==> src/rtl/note_matrix_scan.sv <==
// LED matrix consumer: captures loader columns into a scrolling frame buffer and
// scans it out row by row, with tear-free frame update and end-of-song drain.
module note_matrix_scan #(
    parameter int COLS     = 16,
    parameter int ROWS     = 10,
    parameter int SCAN_DIV = 1000,
    parameter int BLANK    = 8
) (
    input  logic            clk,
    input  logic            rst,
    input  logic [ROWS-1:0] note_R,
    input  logic [ROWS-1:0] note_G,
    input  logic [3:0]      offset,
    input  logic            finish,
    output logic [ROWS-1:0] row_sel,
    output logic [COLS-1:0] col_R,
    output logic [COLS-1:0] col_G,
    output logic            frame_tick,
    output logic            busy
);
    localparam int RW = (ROWS > 1) ? $clog2(ROWS) : 1;
    localparam int DW = (SCAN_DIV > 1) ? $clog2(SCAN_DIV) : 1;

    typedef enum logic [1:0] {IDLE = 2'd0, RUN = 2'd1, DRAIN = 2'd2} state_t;
    state_t state_reg, state_next;

    // Index COLS-1 is the newest column, index 0 the oldest.
    logic [COLS-1:0][ROWS-1:0] shift_r_reg, shift_g_reg;
    logic [COLS-1:0][ROWS-1:0] disp_r_reg, disp_g_reg;

    logic [3:0]      offset_q;
    logic            finish_q;
    logic [RW-1:0]   row_reg;
    logic [DW-1:0]   dwell_reg;
    logic [4:0]      drain_reg, drain_next;
    logic            push, push_zero;
    logic            step, finish_rise, dwell_last, wrap;
    logic [ROWS-1:0] in_r, in_g;
    logic [COLS-1:0] col_r_next, col_g_next;

    assign step        = (offset != offset_q);
    assign finish_rise = finish & ~finish_q;
    assign dwell_last  = (dwell_reg == DW'(SCAN_DIV - 1));
    assign wrap        = dwell_last && (row_reg == RW'(ROWS - 1));
    assign in_r        = push_zero ? '0 : note_R;
    assign in_g        = push_zero ? '0 : note_G;

    always_comb begin
        state_next = state_reg;
        drain_next = drain_reg;
        push       = 1'b0;
        push_zero  = 1'b0;
        case (state_reg)
            IDLE: begin
                if (step) begin
                    push       = 1'b1;
                    state_next = RUN;
                end
            end
            RUN: begin
                push = step;
                if (finish_rise) begin
                    state_next = DRAIN;
                    drain_next = '0;
                end
            end
            DRAIN: begin
                // Flush one blank column per frame until the whole buffer is empty.
                if (wrap) begin
                    push      = 1'b1;
                    push_zero = 1'b1;
                    if (drain_reg == 5'(COLS - 1)) begin
                        state_next = IDLE;
                        drain_next = '0;
                    end else begin
                        drain_next = drain_reg + 5'd1;
                    end
                end
            end
            default: state_next = IDLE;
        endcase
    end

    always_ff @(posedge clk or negedge rst) begin
        if (!rst) begin
            state_reg <= IDLE;
            drain_reg <= '0;
            offset_q  <= '0;
            finish_q  <= 1'b1;
        end else begin
            state_reg <= state_next;
            drain_reg <= drain_next;
            offset_q  <= offset;
            finish_q  <= finish;
        end
    end

    always_ff @(posedge clk or negedge rst) begin
        if (!rst) begin
            dwell_reg <= '0;
            row_reg   <= '0;
        end else if (dwell_last) begin
            dwell_reg <= '0;
            row_reg   <= (row_reg == RW'(ROWS - 1)) ? '0 : row_reg + 1'b1;
        end else begin
            dwell_reg <= dwell_reg + 1'b1;
        end
    end

    always_ff @(posedge clk or negedge rst) begin
        if (!rst) begin
            shift_r_reg <= '0;
            shift_g_reg <= '0;
            disp_r_reg  <= '0;
            disp_g_reg  <= '0;
        end else begin
            if (push) begin
                shift_r_reg <= {in_r, shift_r_reg[COLS-1:1]};
                shift_g_reg <= {in_g, shift_g_reg[COLS-1:1]};
            end
            // Snapshot only at the frame boundary so a frame never mixes scroll positions.
            if (wrap) begin
                disp_r_reg <= shift_r_reg;
                disp_g_reg <= shift_g_reg;
            end
        end
    end

    for (genvar gi = 0; gi < COLS; gi++) begin : g_col
        assign col_r_next[gi] = disp_r_reg[gi][row_reg];
        assign col_g_next[gi] = disp_g_reg[gi][row_reg];
    end

    always_ff @(posedge clk or negedge rst) begin
        if (!rst) begin
            row_sel    <= '0;
            col_R      <= '0;
            col_G      <= '0;
            frame_tick <= 1'b0;
            busy       <= 1'b0;
        end else begin
            row_sel    <= (dwell_reg >= DW'(BLANK) && state_reg != IDLE)
                          ? (ROWS'(1) << row_reg) : '0;
            col_R      <= col_r_next;
            col_G      <= col_g_next;
            frame_tick <= wrap;
            busy       <= (state_next != IDLE);
        end
    end
endmodule

==> config.mk <==
export PLATFORM = asap7
export DESIGN_NAME = note_matrix_scan
export DESIGN_NICKNAME = d
export VERILOG_FILES = /design/src/rtl/note_matrix_scan.sv
export SDC_FILE = /design/constraint.sdc
export NUM_CORES = 1
export LEC_CHECK = 0
export ABC_AREA = 1
export BUFFER_PORTS_ARGS = -buffer_cell BUFx2_ASAP7_75t_R
export CAP_MARGIN = 20
export CORE_MARGIN = 0.75
export CORE_UTILIZATION = 50
export CORNER = BC
export CTS_CLUSTER_SIZE = 16
export DETAILED_ROUTE_END_ITERATION = 8
export PLACE_DENSITY = 0.74
export REMOVE_ABC_BUFFERS = 1
export SLEW_MARGIN = 20
export SYNTH_ARGS = -nofsm -noshare
export SYNTH_HDL_FRONTEND = slang
export SYNTH_SLANG_ARGS = --single-unit
==> constraint.sdc <==
# times in ps, capacitances in fF
create_clock -name clk -period 640 [get_ports clk]
set_input_delay 32 -clock clk [delete_from_list [all_inputs] [get_ports clk]]
set_output_delay 32 -clock clk [all_outputs]
set_load 0.5 [all_outputs]
==> asap7_excerpts/config.mk <==
# Excerpt of asap7/config.mk
# The design's config.mk overrides what is set with ?=.
export DONT_USE_CELLS          = *x1p*_ASAP7* *xp*_ASAP7*
export DONT_USE_CELLS          += SDF* ICG*
export MIN_ROUTING_LAYER       ?= M2
export MIN_CLK_ROUTING_LAYER   ?= M4
export MAX_ROUTING_LAYER       ?= M7
==> asap7_excerpts/tech.lef <==
# Excerpt of asap7/lef/asap7_tech_1x_201209.lef
LAYER M2
  TYPE ROUTING ;
  DIRECTION HORIZONTAL ;
  WIDTH 0.018 ;
  PITCH 0.045 0.036 ;
END M2
LAYER M3
  TYPE ROUTING ;
  DIRECTION VERTICAL ;
  PITCH 0.036 ;
  WIDTH 0.018 ;
END M3
LAYER M4
  TYPE ROUTING ;
  DIRECTION HORIZONTAL ;
  PITCH 0.048 ;
  WIDTH 0.024 ;
END M4
LAYER M5
  TYPE ROUTING ;
  DIRECTION VERTICAL ;
  PITCH 0.048 ;
  WIDTH 0.024 ;
END M5
LAYER M6
  TYPE ROUTING ;
  DIRECTION HORIZONTAL ;
  PITCH 0.064 ;
  WIDTH 0.032 ;
END M6
LAYER M7
  TYPE ROUTING ;
  DIRECTION VERTICAL ;
  PITCH 0.064 ;
  WIDTH 0.032 ;
  TYPE ROUTING ;
  DIRECTION VERTICAL ;
END M7
# Excerpt of asap7/lef/asap7sc7p5t_28_R_1x_220121a.lef
SITE asap7sc7p5t
  CLASS CORE ;
  SIZE 0.054 BY 0.270 ;
END asap7sc7p5t
==> asap7_excerpts/setRC.tcl <==
# Excerpt of asap7/setRC.tcl
# kohm/um and fF/um, for estimates until the routed wires are extracted.
set_layer_rc -layer M2 -resistance 4.62311E-02 -capacitance 1.84542E-01
set_layer_rc -layer M3 -resistance 3.63251E-02 -capacitance 1.53955E-01
set_layer_rc -layer M4 -resistance 2.03083E-02 -capacitance 1.89434E-01
set_layer_rc -layer M5 -resistance 1.93005E-02 -capacitance 1.71593E-01
set_layer_rc -layer M6 -resistance 1.18619E-02 -capacitance 1.76146E-01
set_layer_rc -layer M7 -resistance 1.25311E-02 -capacitance 1.47030E-01
set_wire_rc -signal -resistance 3.23151E-02 -capacitance 1.73323E-01
set_wire_rc -clock -resistance 5.13971E-02 -capacitance 1.44549E-01
==> asap7_excerpts/cells.lib <==
/* Excerpt of the cell library that the flow read, with its values unchanged. It holds, for a
   selection of cell families, the type with the most total area after synthesis. Some cells of the
   worst setup path after synthesis are included. Some of that path's arcs have their delay table,
   with only the index points near the path's slews and loads. Units and nominal conditions, the
   same in each file, are given once. Other cells, attributes and tables are omitted. */
/* asap7/lib/NLDM/asap7sc7p5t_AO_RVT_FF_nldm_211120.lib.gz */
library (asap7sc7p5t_AO_RVT_FF_nldm_211120) {
  delay_model : table_lookup;
  capacitive_load_unit (1,ff);
  leakage_power_unit : "1pW";
  time_unit : "1ps";
  voltage_unit : "1V";
  nom_temperature : 0;
  nom_voltage : 0.77;
  operating_conditions (PVT_0P77V_0C) {
    process : 1;
    temperature : 0;
    voltage : 0.77;
  }
  cell (AOI21x1_ASAP7_75t_R) {
    area : 0.11664;
    leakage_power () {
      value : 80.7926;
    }
    pin (Y) {
      direction : output;
      function : "(!A1 * !B) + (!A2 * !B)";
    }
    pin (A1) {
      direction : input;
      capacitance : 1.23979;
    }
    pin (A2) {
      direction : input;
      capacitance : 1.08977;
    }
    pin (B) {
      direction : input;
      capacitance : 1.24162;
    }
  }
}
/* asap7/lib/NLDM/asap7sc7p5t_INVBUF_RVT_FF_nldm_220122.lib.gz */
library (asap7sc7p5t_INVBUF_RVT_FF_nldm_211120) {
  lu_table_template (delay_template_7x7_x1) {
    variable_1 : input_net_transition;
    variable_2 : total_output_net_capacitance;
  }
  cell (BUFx12f_ASAP7_75t_R) {
    area : 0.26244;
    pin (Y) {
      direction : output;
      function : "A";
      timing () {
        related_pin : "A";
        timing_sense : positive_unate;
        timing_type : combinational;
        cell_rise (delay_template_7x7_x1) {
          index_1 ("20, 40, 80");
          index_2 ("11.52, 23.04, 46.08, 92.16");
          values ( \
            "17.655, 20.8807, 26.7487, 38.0435", \
            "21.0962, 24.3763, 30.2871, 41.639", \
            "25.5927, 28.9187, 34.8112, 46.1412" \
          );
        }
      }
    }
    pin (A) {
      direction : input;
      capacitance : 2.60175;
    }
  }
  cell (INVx1_ASAP7_75t_R) {
    area : 0.04374;
    leakage_power () {
      value : 32.6162;
    }
    pin (Y) {
      direction : output;
      function : "!A";
    }
    pin (A) {
      direction : input;
      capacitance : 0.683716;
    }
  }
  cell (INVx2_ASAP7_75t_R) {
    area : 0.05832;
    pin (Y) {
      direction : output;
      function : "!A";
      timing () {
        related_pin : "A";
        timing_sense : negative_unate;
        timing_type : combinational;
        cell_fall (delay_template_7x7_x1) {
          index_1 ("20, 40, 80");
          index_2 ("1.44, 2.88, 5.76");
          values ( \
            "7.02784, 9.84565, 14.151", \
            "8.81972, 12.6278, 18.3764", \
            "10.8972, 15.9492, 23.5895" \
          );
        }
      }
    }
    pin (A) {
      direction : input;
      capacitance : 1.32045;
    }
  }
}
/* asap7/lib/NLDM/asap7sc7p5t_OA_RVT_FF_nldm_211120.lib.gz */
library (asap7sc7p5t_OA_RVT_FF_nldm_211120) {
  lu_table_template (delay_template_7x7_x1) {
    variable_1 : input_net_transition;
    variable_2 : total_output_net_capacitance;
  }
  cell (OAI21x1_ASAP7_75t_R) {
    area : 0.11664;
    pin (Y) {
      direction : output;
      function : "(!A1 * !A2) + (!B)";
      timing () {
        related_pin : "A2";
        timing_sense : negative_unate;
        timing_type : combinational;
        cell_rise (delay_template_7x7_x1) {
          index_1 ("20, 40");
          index_2 ("5.76, 11.52");
          values ( \
            "24.1873, 38.8103", \
            "28.794, 43.4584" \
          );
        }
      }
    }
    pin (A1) {
      direction : input;
      capacitance : 1.23921;
    }
    pin (A2) {
      direction : input;
      capacitance : 1.07892;
    }
    pin (B) {
      direction : input;
      capacitance : 1.37889;
    }
  }
}
/* asap7/lib/NLDM/asap7sc7p5t_SIMPLE_RVT_FF_nldm_211120.lib.gz */
library (asap7sc7p5t_SIMPLE_RVT_FF_nldm_250407) {
  lu_table_template (delay_template_7x7) {
    variable_1 : input_net_transition;
    variable_2 : total_output_net_capacitance;
  }
  cell (NAND3x1_ASAP7_75t_R) {
    area : 0.16038;
    pin (Y) {
      direction : output;
      function : "(!A) + (!B) + (!C)";
      timing () {
        related_pin : "B";
        timing_sense : negative_unate;
        timing_type : combinational;
        cell_fall (delay_template_7x7) {
          index_1 ("10, 20");
          index_2 ("2.88, 5.76");
          values ( \
            "11.9068, 17.6037", \
            "13.7875, 19.7356" \
          );
        }
      }
    }
    pin (A) {
      direction : input;
      capacitance : 1.42068;
    }
    pin (B) {
      direction : input;
      capacitance : 1.38196;
    }
    pin (C) {
      direction : input;
      capacitance : 1.33341;
    }
  }
  cell (NOR2x1_ASAP7_75t_R) {
    area : 0.08748;
    cell_leakage_power : 45.8729;
    leakage_power () {
      value : 45.8729;
    }
    pin (Y) {
      direction : output;
      function : "(!A * !B)";
    }
    pin (A) {
      direction : input;
      capacitance : 1.08944;
    }
    pin (B) {
      direction : input;
      capacitance : 1.10419;
    }
  }
  cell (NOR2x2_ASAP7_75t_R) {
    area : 0.1458;
    pin (Y) {
      direction : output;
      function : "(!A * !B)";
      timing () {
        related_pin : "B";
        timing_sense : negative_unate;
        timing_type : combinational;
        cell_rise (delay_template_7x7) {
          index_1 ("10, 20, 40");
          index_2 ("1.44, 2.88, 5.76, 11.52");
          values ( \
            "7.48035, 9.57951, 13.4041, 20.9057", \
            "9.25752, 12.0381, 16.54, 24.08", \
            "11.6423, 15.2468, 21.14, 30.3126" \
          );
        }
        cell_fall (delay_template_7x7) {
          index_1 ("10, 20, 40");
          index_2 ("1.44, 2.88, 5.76");
          values ( \
            "7.20706, 9.18673, 12.7118", \
            "8.93499, 11.553, 15.7468", \
            "11.2469, 14.6501, 20.1329" \
          );
        }
      }
    }
    pin (A) {
      direction : input;
      capacitance : 2.10831;
    }
    pin (B) {
      direction : input;
      capacitance : 2.22658;
    }
  }
}
/* asap7/lib/NLDM/asap7sc7p5t_SEQ_RVT_FF_nldm_220123.lib */
library (asap7sc7p5t_SEQ_RVT_FF_nldm_220123) {
  lu_table_template (delay_template_7x7) {
    variable_1 : input_net_transition;
    variable_2 : total_output_net_capacitance;
  }
  cell (DFFASRHQNx1_ASAP7_75t_R) {
    area : 0.37908;
    leakage_power () {
      value : 190.671;
    }
    pin (QN) {
      direction : output;
      function : "IQN";
      timing () {
        related_pin : "CLK";
        timing_sense : non_unate;
        timing_type : rising_edge;
        cell_rise (delay_template_7x7) {
          index_1 ("5, 10, 20");
          index_2 ("1.44, 2.88, 5.76, 11.52");
          values ( \
            "40.4758, 46.3054, 55.9834, 72.4464", \
            "42.001, 47.8334, 57.5094, 74.0094", \
            "44.7092, 50.5411, 60.2201, 76.7139" \
          );
        }
      }
    }
    pin (CLK) {
      direction : input;
      capacitance : 0.503152;
    }
    pin (D) {
      direction : input;
      capacitance : 0.623429;
    }
    pin (RESETN) {
      direction : input;
      capacitance : 0.802909;
    }
    pin (SETN) {
      direction : input;
      capacitance : 1.16446;
    }
    ff (IQN,IQNN) {
      clear : "!SETN";
      clocked_on : "CLK";
      next_state : "!D";
      preset : "!RESETN";
    }
  }
}
# Yosys cells after proc, flatten, opt, wreduce, memory -nomap -nowiden
# Cells that the tools add are included.
# classes
addsub,3
magnitude_cmp,2
n_eq_ne,8
shift,1
n_mux,82
bitwise,2
n_reduce_logical,7
# ops
operator,count
$bmux W1 S4,32
$mux W10,4
$mux W1,35
$mux W5,3
$add A10 B1 Y10 const B,1
$eq A10 B10 Y1 const B,1
$ge A10 B4 Y1 const B,1
$pmux W5 S2,1
$shl A1 B4 Y10 const A,1
$mux W2,4
$pmux W2 S3,1
$reduce_bool A2 Y1,3
$add A5 B1 Y5 const B,1
$eq A5 B4 Y1 const B,1
$lt A4 B5 Y1 const B,1
$add A4 B1 Y4 const B,1
$eq A4 B4 Y1 const B,1
$mux W4,1
$ne A2 B2 Y1 const B,2
$ne A4 B4 Y1,1
$pmux W1 S3,1
$reduce_and A3 Y1,1
$eq A2 B1 Y1 const B,1
$eq A2 B2 Y1 const B,1
4 further kinds,5
# word_totals
regBits,710
inputBits,27
out_inout_bits,44
wordCells,180

# Longest topological paths before layout
# logic_depth
ltp_word,5
depth_mapped,10
ltp_nobuf,8

# Worst setup path after synthesis
# Ideal clock, no wire load.
# synth_path
path_kind,reg-to-reg
from,register row_reg[2]
to,register shift_g_reg[100] (netlist name)
setup_time_ps,14.9
t_arrival_ps,210.7
required_ps,625.1
slack_ps,414.5
path_stages_with_launch,11
synth_period_minus_slack_ps,225.5
cell_sequence,DFFASRHQNx1 INVx2 NOR2x2 INVx2 NOR2x2 NAND3x1 OAI21x1 BUFx12f BUFx12f NOR2x2 NOR2x1
# synth_via
elab_chain_len,4
# synth_rtl
element,line_no,text
from (decl),33,logic [RW-1:0] row_reg;
from (signal assigned),104,row_reg <= (row_reg == RW'(ROWS - 1)) ? '0 : row_reg + 1'b1;
$eq A4 B4 Y1,44,assign wrap = dwell_last && (row_reg == RW'(ROWS - 1));
$logic_and A1 B1 Y1,44,
$mux W1,69,if (wrap) begin
$pmux W1 S3,53,case (state_reg)
to (signal assigned),119,"shift_g_reg <= {in_g, shift_g_reg[COLS-1:1]};"
to (decl),28,"logic [COLS-1:0][ROWS-1:0] shift_r_reg, shift_g_reg;"
# No other way between the ends.
# A chain may end at the register's enable or synchronous reset.

# Worst setup path after layout
# layout_path
from,register row_reg[1]
to,register disp_g_reg[6] (netlist name)
# layout_via
elab_chain_len,2
# layout_rtl
element,line_no,text
$eq A4 B4 Y1,44,
$logic_and A1 B1 Y1,44,
to (signal assigned),124,disp_g_reg <= shift_g_reg;
to (decl),29,"logic [COLS-1:0][ROWS-1:0] disp_r_reg, disp_g_reg;"
# No other way between the ends.

# Use of the excerpt's cells after synthesis
# synth_cell_usage
cell,count,total_area_um2
DFFASRHQNx1,710,269.147
NOR2x1,738,64.560
AOI21x1,340,39.658
NOR2x2,203,29.597
INVx1,670,29.306
OAI21x1,58,6.765
NAND3x1,40,6.415
BUFx12f,23,6.036
INVx2,5,0.292
other types (19),833,78.426
total,3620,530.202

# Cell delays on the worst setup path before layout
# Ideal clock, no wire load.
# synth_path_start
path_kind,reg-to-reg
launch_clock_arrival_ps,0.0
# synth_path_arcs
cell,pins,edges,in_slew_ps,load_fF,cell_delay_ps
DFFASRHQNx1,CLK to QN,rise to rise,0.0,4.65,50.7
INVx2,A to Y,rise to fall,37.5,2.86,12.2
NOR2x2,B to Y,fall to rise,15.1,7.11,16.8
INVx2,A to Y,rise to fall,28.2,2.83,10.9
NOR2x2,B to Y,fall to rise,13.3,3.34,11.0
NAND3x1,B to Y,rise to fall,14.8,3.24,13.5
OAI21x1,A2 to Y,fall to rise,20.3,8.96,32.4
BUFx12f,A to Y,rise to rise,59.7,26.02,27.4
BUFx12f,A to Y,rise to rise,20.0,22.27,20.7
NOR2x2,B to Y,rise to fall,16.9,1.10,7.8
NOR2x1,B to Y,fall to rise,11.5,0.62,7.3
# synth_capture
t_arrival_ps,210.7
required_ps,625.1
slack_ps,414.5

==> impl_metrics.tcl <==
set metrics [dict create \
    criticalPathCategory "flip-flop to flip-flop" \
    start_kind "flip-flop" \
    design.portCount 71 \
    whs_path_depth 5 \
    hold_path.class "input port to flip-flop" \
    m4_usage 0.0161 \
    instances_no_fill 4701 \
    max-slew-margin-rel -0.317 \
    antenna_left 0 \
    outcome "finished, violations left" \
    r2r_cells 7 \
    grt_max_degree 122 \
    grt_pass1_wl_um 14700 \
    synth_seq_cells 710 \
    route.detailed.vias_per_inst 6.60 \
    first_global_vias 28925 \
    cts.clk_slew.worst_paths_ps 11 \
    min_from "finish" \
    core_region_area_mm2 0.00105 \
    fin_skew_ps 8.44 \
    timing.rr.start "row_reg[1]$_DFFE_PN0P_" \
    clock-root-buffer "BUFx8" \
    violations "max-slew violations" \
    required_ps 700 \
    clk_latency_ps 80 \
    holdWs_ps 5.76 \
    grtUsageTotal 0.0957 \
    final.min_clock_period_ps 453 \
    fin_setup_tns_ps 0 \
    cts_num_sinks 710 \
    dp_hpwl_um 5460 \
    start_util 0.503 \
    nets 4426 \
    vias 31021 \
    ff2ff_setup_slack_ps 187 \
    drive_gt1_frac 0.128 \
    fin_area_um2 586 \
    max_freq_mhz 2210 \
    ys_types 28 \
    maxCapViolations 0 \
    use_m3 0.199 \
    ys_seq_area_frac 0.508 \
    rsz0062_at_grt "no" \
    m2_usage 0.242 \
    synth_top_cell_by_area "DFFASRHQNx1" \
    placed_cell_area_um2 561 \
    clock_path_buffers 3 \
    ys_top_cells_by_area "DFFASRHQNx1 51%, NOR2x1 12%, AOI21x1 7.5%" \
    slew_viol_final 78 \
    wl_um 9040 \
    worstMarginPinSlew_ps 421 \
    num_rows 120 \
    htreeDepth 2 \
    routedWlPerCell_um 1.92 \
    die-area_mm2 0.00116 \
    tritoncts "done" \
    cp.arrival_ps 513 \
    fillers 5262 \
    rr_endpoint "disp_g_reg[6]$_DFFE_PN0P_" \
    place_inst 4536 \
    grt_overflow 0 \
    syn_area_um2 530 \
    syn_avg_cell_area_um2 0.146 \
    drc_errors 0 \
    cts_buffers 50 \
    n_antenna_cell 0 \
    p_leak_nw 288 \
    drtPass1Iterations 4 \
    crit_fanout 77 \
    hold_viol_final 0 \
    ys_warn_count 1 \
    fin_crit_sh 0.707 \
    syn_inst 3620 \
    grt_busiest_layer "M2" \
    die_y_um 34.1 \
    area_growth_pct 10.5 \
    gp_congestion 0.556 \
    power_density_mw_per_mm2 3910 \
    ctsResizeCount 0 \
    die_w_um 34.1 \
    critical_path.endpoint_type "flip-flop" \
    peakVddDrop_v 0.00404 \
    min_to "finish_q$_DFF_PN1_" \
    drt_iter0_drc 767 \
    synth_top_area_share 0.508 \
    io_buffers 70 \
    setup-violations-final 0 \
]
==> critical path, stage by stage, from the launching register on <==
cell	delay [ps]
DFFASRHQNx1	69
NAND2x2	25
INVx2	43
NAND2x2	85
NOR3x2	82
BUFx6f	44
NOR2x1	18
AO21x1	15
==> where the power goes <==
part	total, mW	switching, mW	leakage [nW]	internal, mW
logic	0.0930	0.0782	201	0.0145
registers	0.910	0.000325	70.8	0.909
clock network	1.29	0.589	16.0	0.698
==> cell usage after synthesis (all sizes together) <==
cell       instances
NOR3               2
AOI22             64
AOI21            340
XNOR2              3
DFFASRHQN        710
OR2               33
XOR2               8
INV              675
OAI21             58
TIEHI              1
OA21               3
BUF              220
OR4                4
AND4               2
AND2               8
AO21             325
NAND3             40
NAND2             74
AND3              45
AO22              64
NOR2             941
==> kinds of logic after synthesis <==
family          count (synthesis)  share of synthesized area
simple gates                 1149                      0.218
buf+inv                       895                     0.0957
compound gates                854                      0.175
flops                         710                      0.508
xor+xnor                       11                    0.00333
other cells                     1                  0.0000825
==> stage by stage <==
step	power [mW]	setup slack, ps	utilization
final	2.29	187	0.556
after detailed placement	1.01	213	0.533
after global routing	2.36	173	0.556
after global placement	1.01	218	0.533
after CTS	2.30	204	0.555
after floorplan	0.972	-6404	-
==> worst max-delay path by stage <==
stage                      startpoint  slack (ps)                      endpoint  depth (start not counted)
4_1_cts        row_reg[1]$_DFFE_PN0P_         204    disp_r_reg[16]$_DFFE_PN0P_                          7
5_1_grt        row_reg[1]$_DFFE_PN0P_         173   disp_g_reg[131]$_DFFE_PN0P_                          7
3_5_place_dp   row_reg[1]$_DFFE_PN0P_         213    disp_r_reg[27]$_DFFE_PN0P_                          7
6_report       row_reg[1]$_DFFE_PN0P_         187     disp_g_reg[6]$_DFFE_PN0P_                          7
3_3_place_gp   row_reg[1]$_DFFE_PN0P_         218    disp_r_reg[26]$_DFFE_PN0P_                          7
2_1_floorplan   offset_q[1]$_DFF_PN0_       -6404  shift_g_reg[150]$_DFFE_PN0P_                          6
==> cell usage in the layout (no fill, tap or decap), types with 58 or more instances in the layout <==
| master | Yosys | layout |
|---|---|---|
| DFFASRHQNx1 | 710 | 710 |
| BUFx2 | 179 | 179 |
| AO21x1 | 325 | 325 |
| NAND2x1 | 72 | 72 |
| AOI21x1 | 340 | 340 |
| INVx1 | 670 | 670 |
| NOR2x1 | 738 | 735 |
| AOI22x1 | 64 | 64 |
| NOR2x2 | 203 | 206 |
| AO22x1 | 64 | 64 |
| OAI21x1 | 58 | 58 |
| TIEHIx1 | 1 | 710 |
==> final cells by class <==
class                   count  area, µm²  share of cell area
clock buffers              51       15.6              0.0267
clock inverters             2      0.496            0.000846
inverters                 675       29.6              0.0505
multi-input cells        2014        211               0.360
flip-flops and latches    710        269               0.460
well taps                 301       8.78              0.0150
tie cells                 710       31.1              0.0530
repair buffers            238       20.3              0.0346
==> repair_timing <==
item	CTS	global route
endpoints found under the hold margin	161	3
hold buffers	108	2
setup buffers	0	0
==> routing by layer <==
| metal | wire length (µm) | share of wire | vias up |
|---|---|---|---|
| M7 | 0 | 0 | - |
| M4 | 838 | 0.093 | 109 |
| M1 | - | - | 11890 |
| M3 | 4620 | 0.51 | 1501 |
| M6 | 0 | 0 | 0 |
| M5 | 125 | 0.014 | 0 |
| M2 | 3460 | 0.38 | 17521 |
Power figures use the tool's default switching activity.
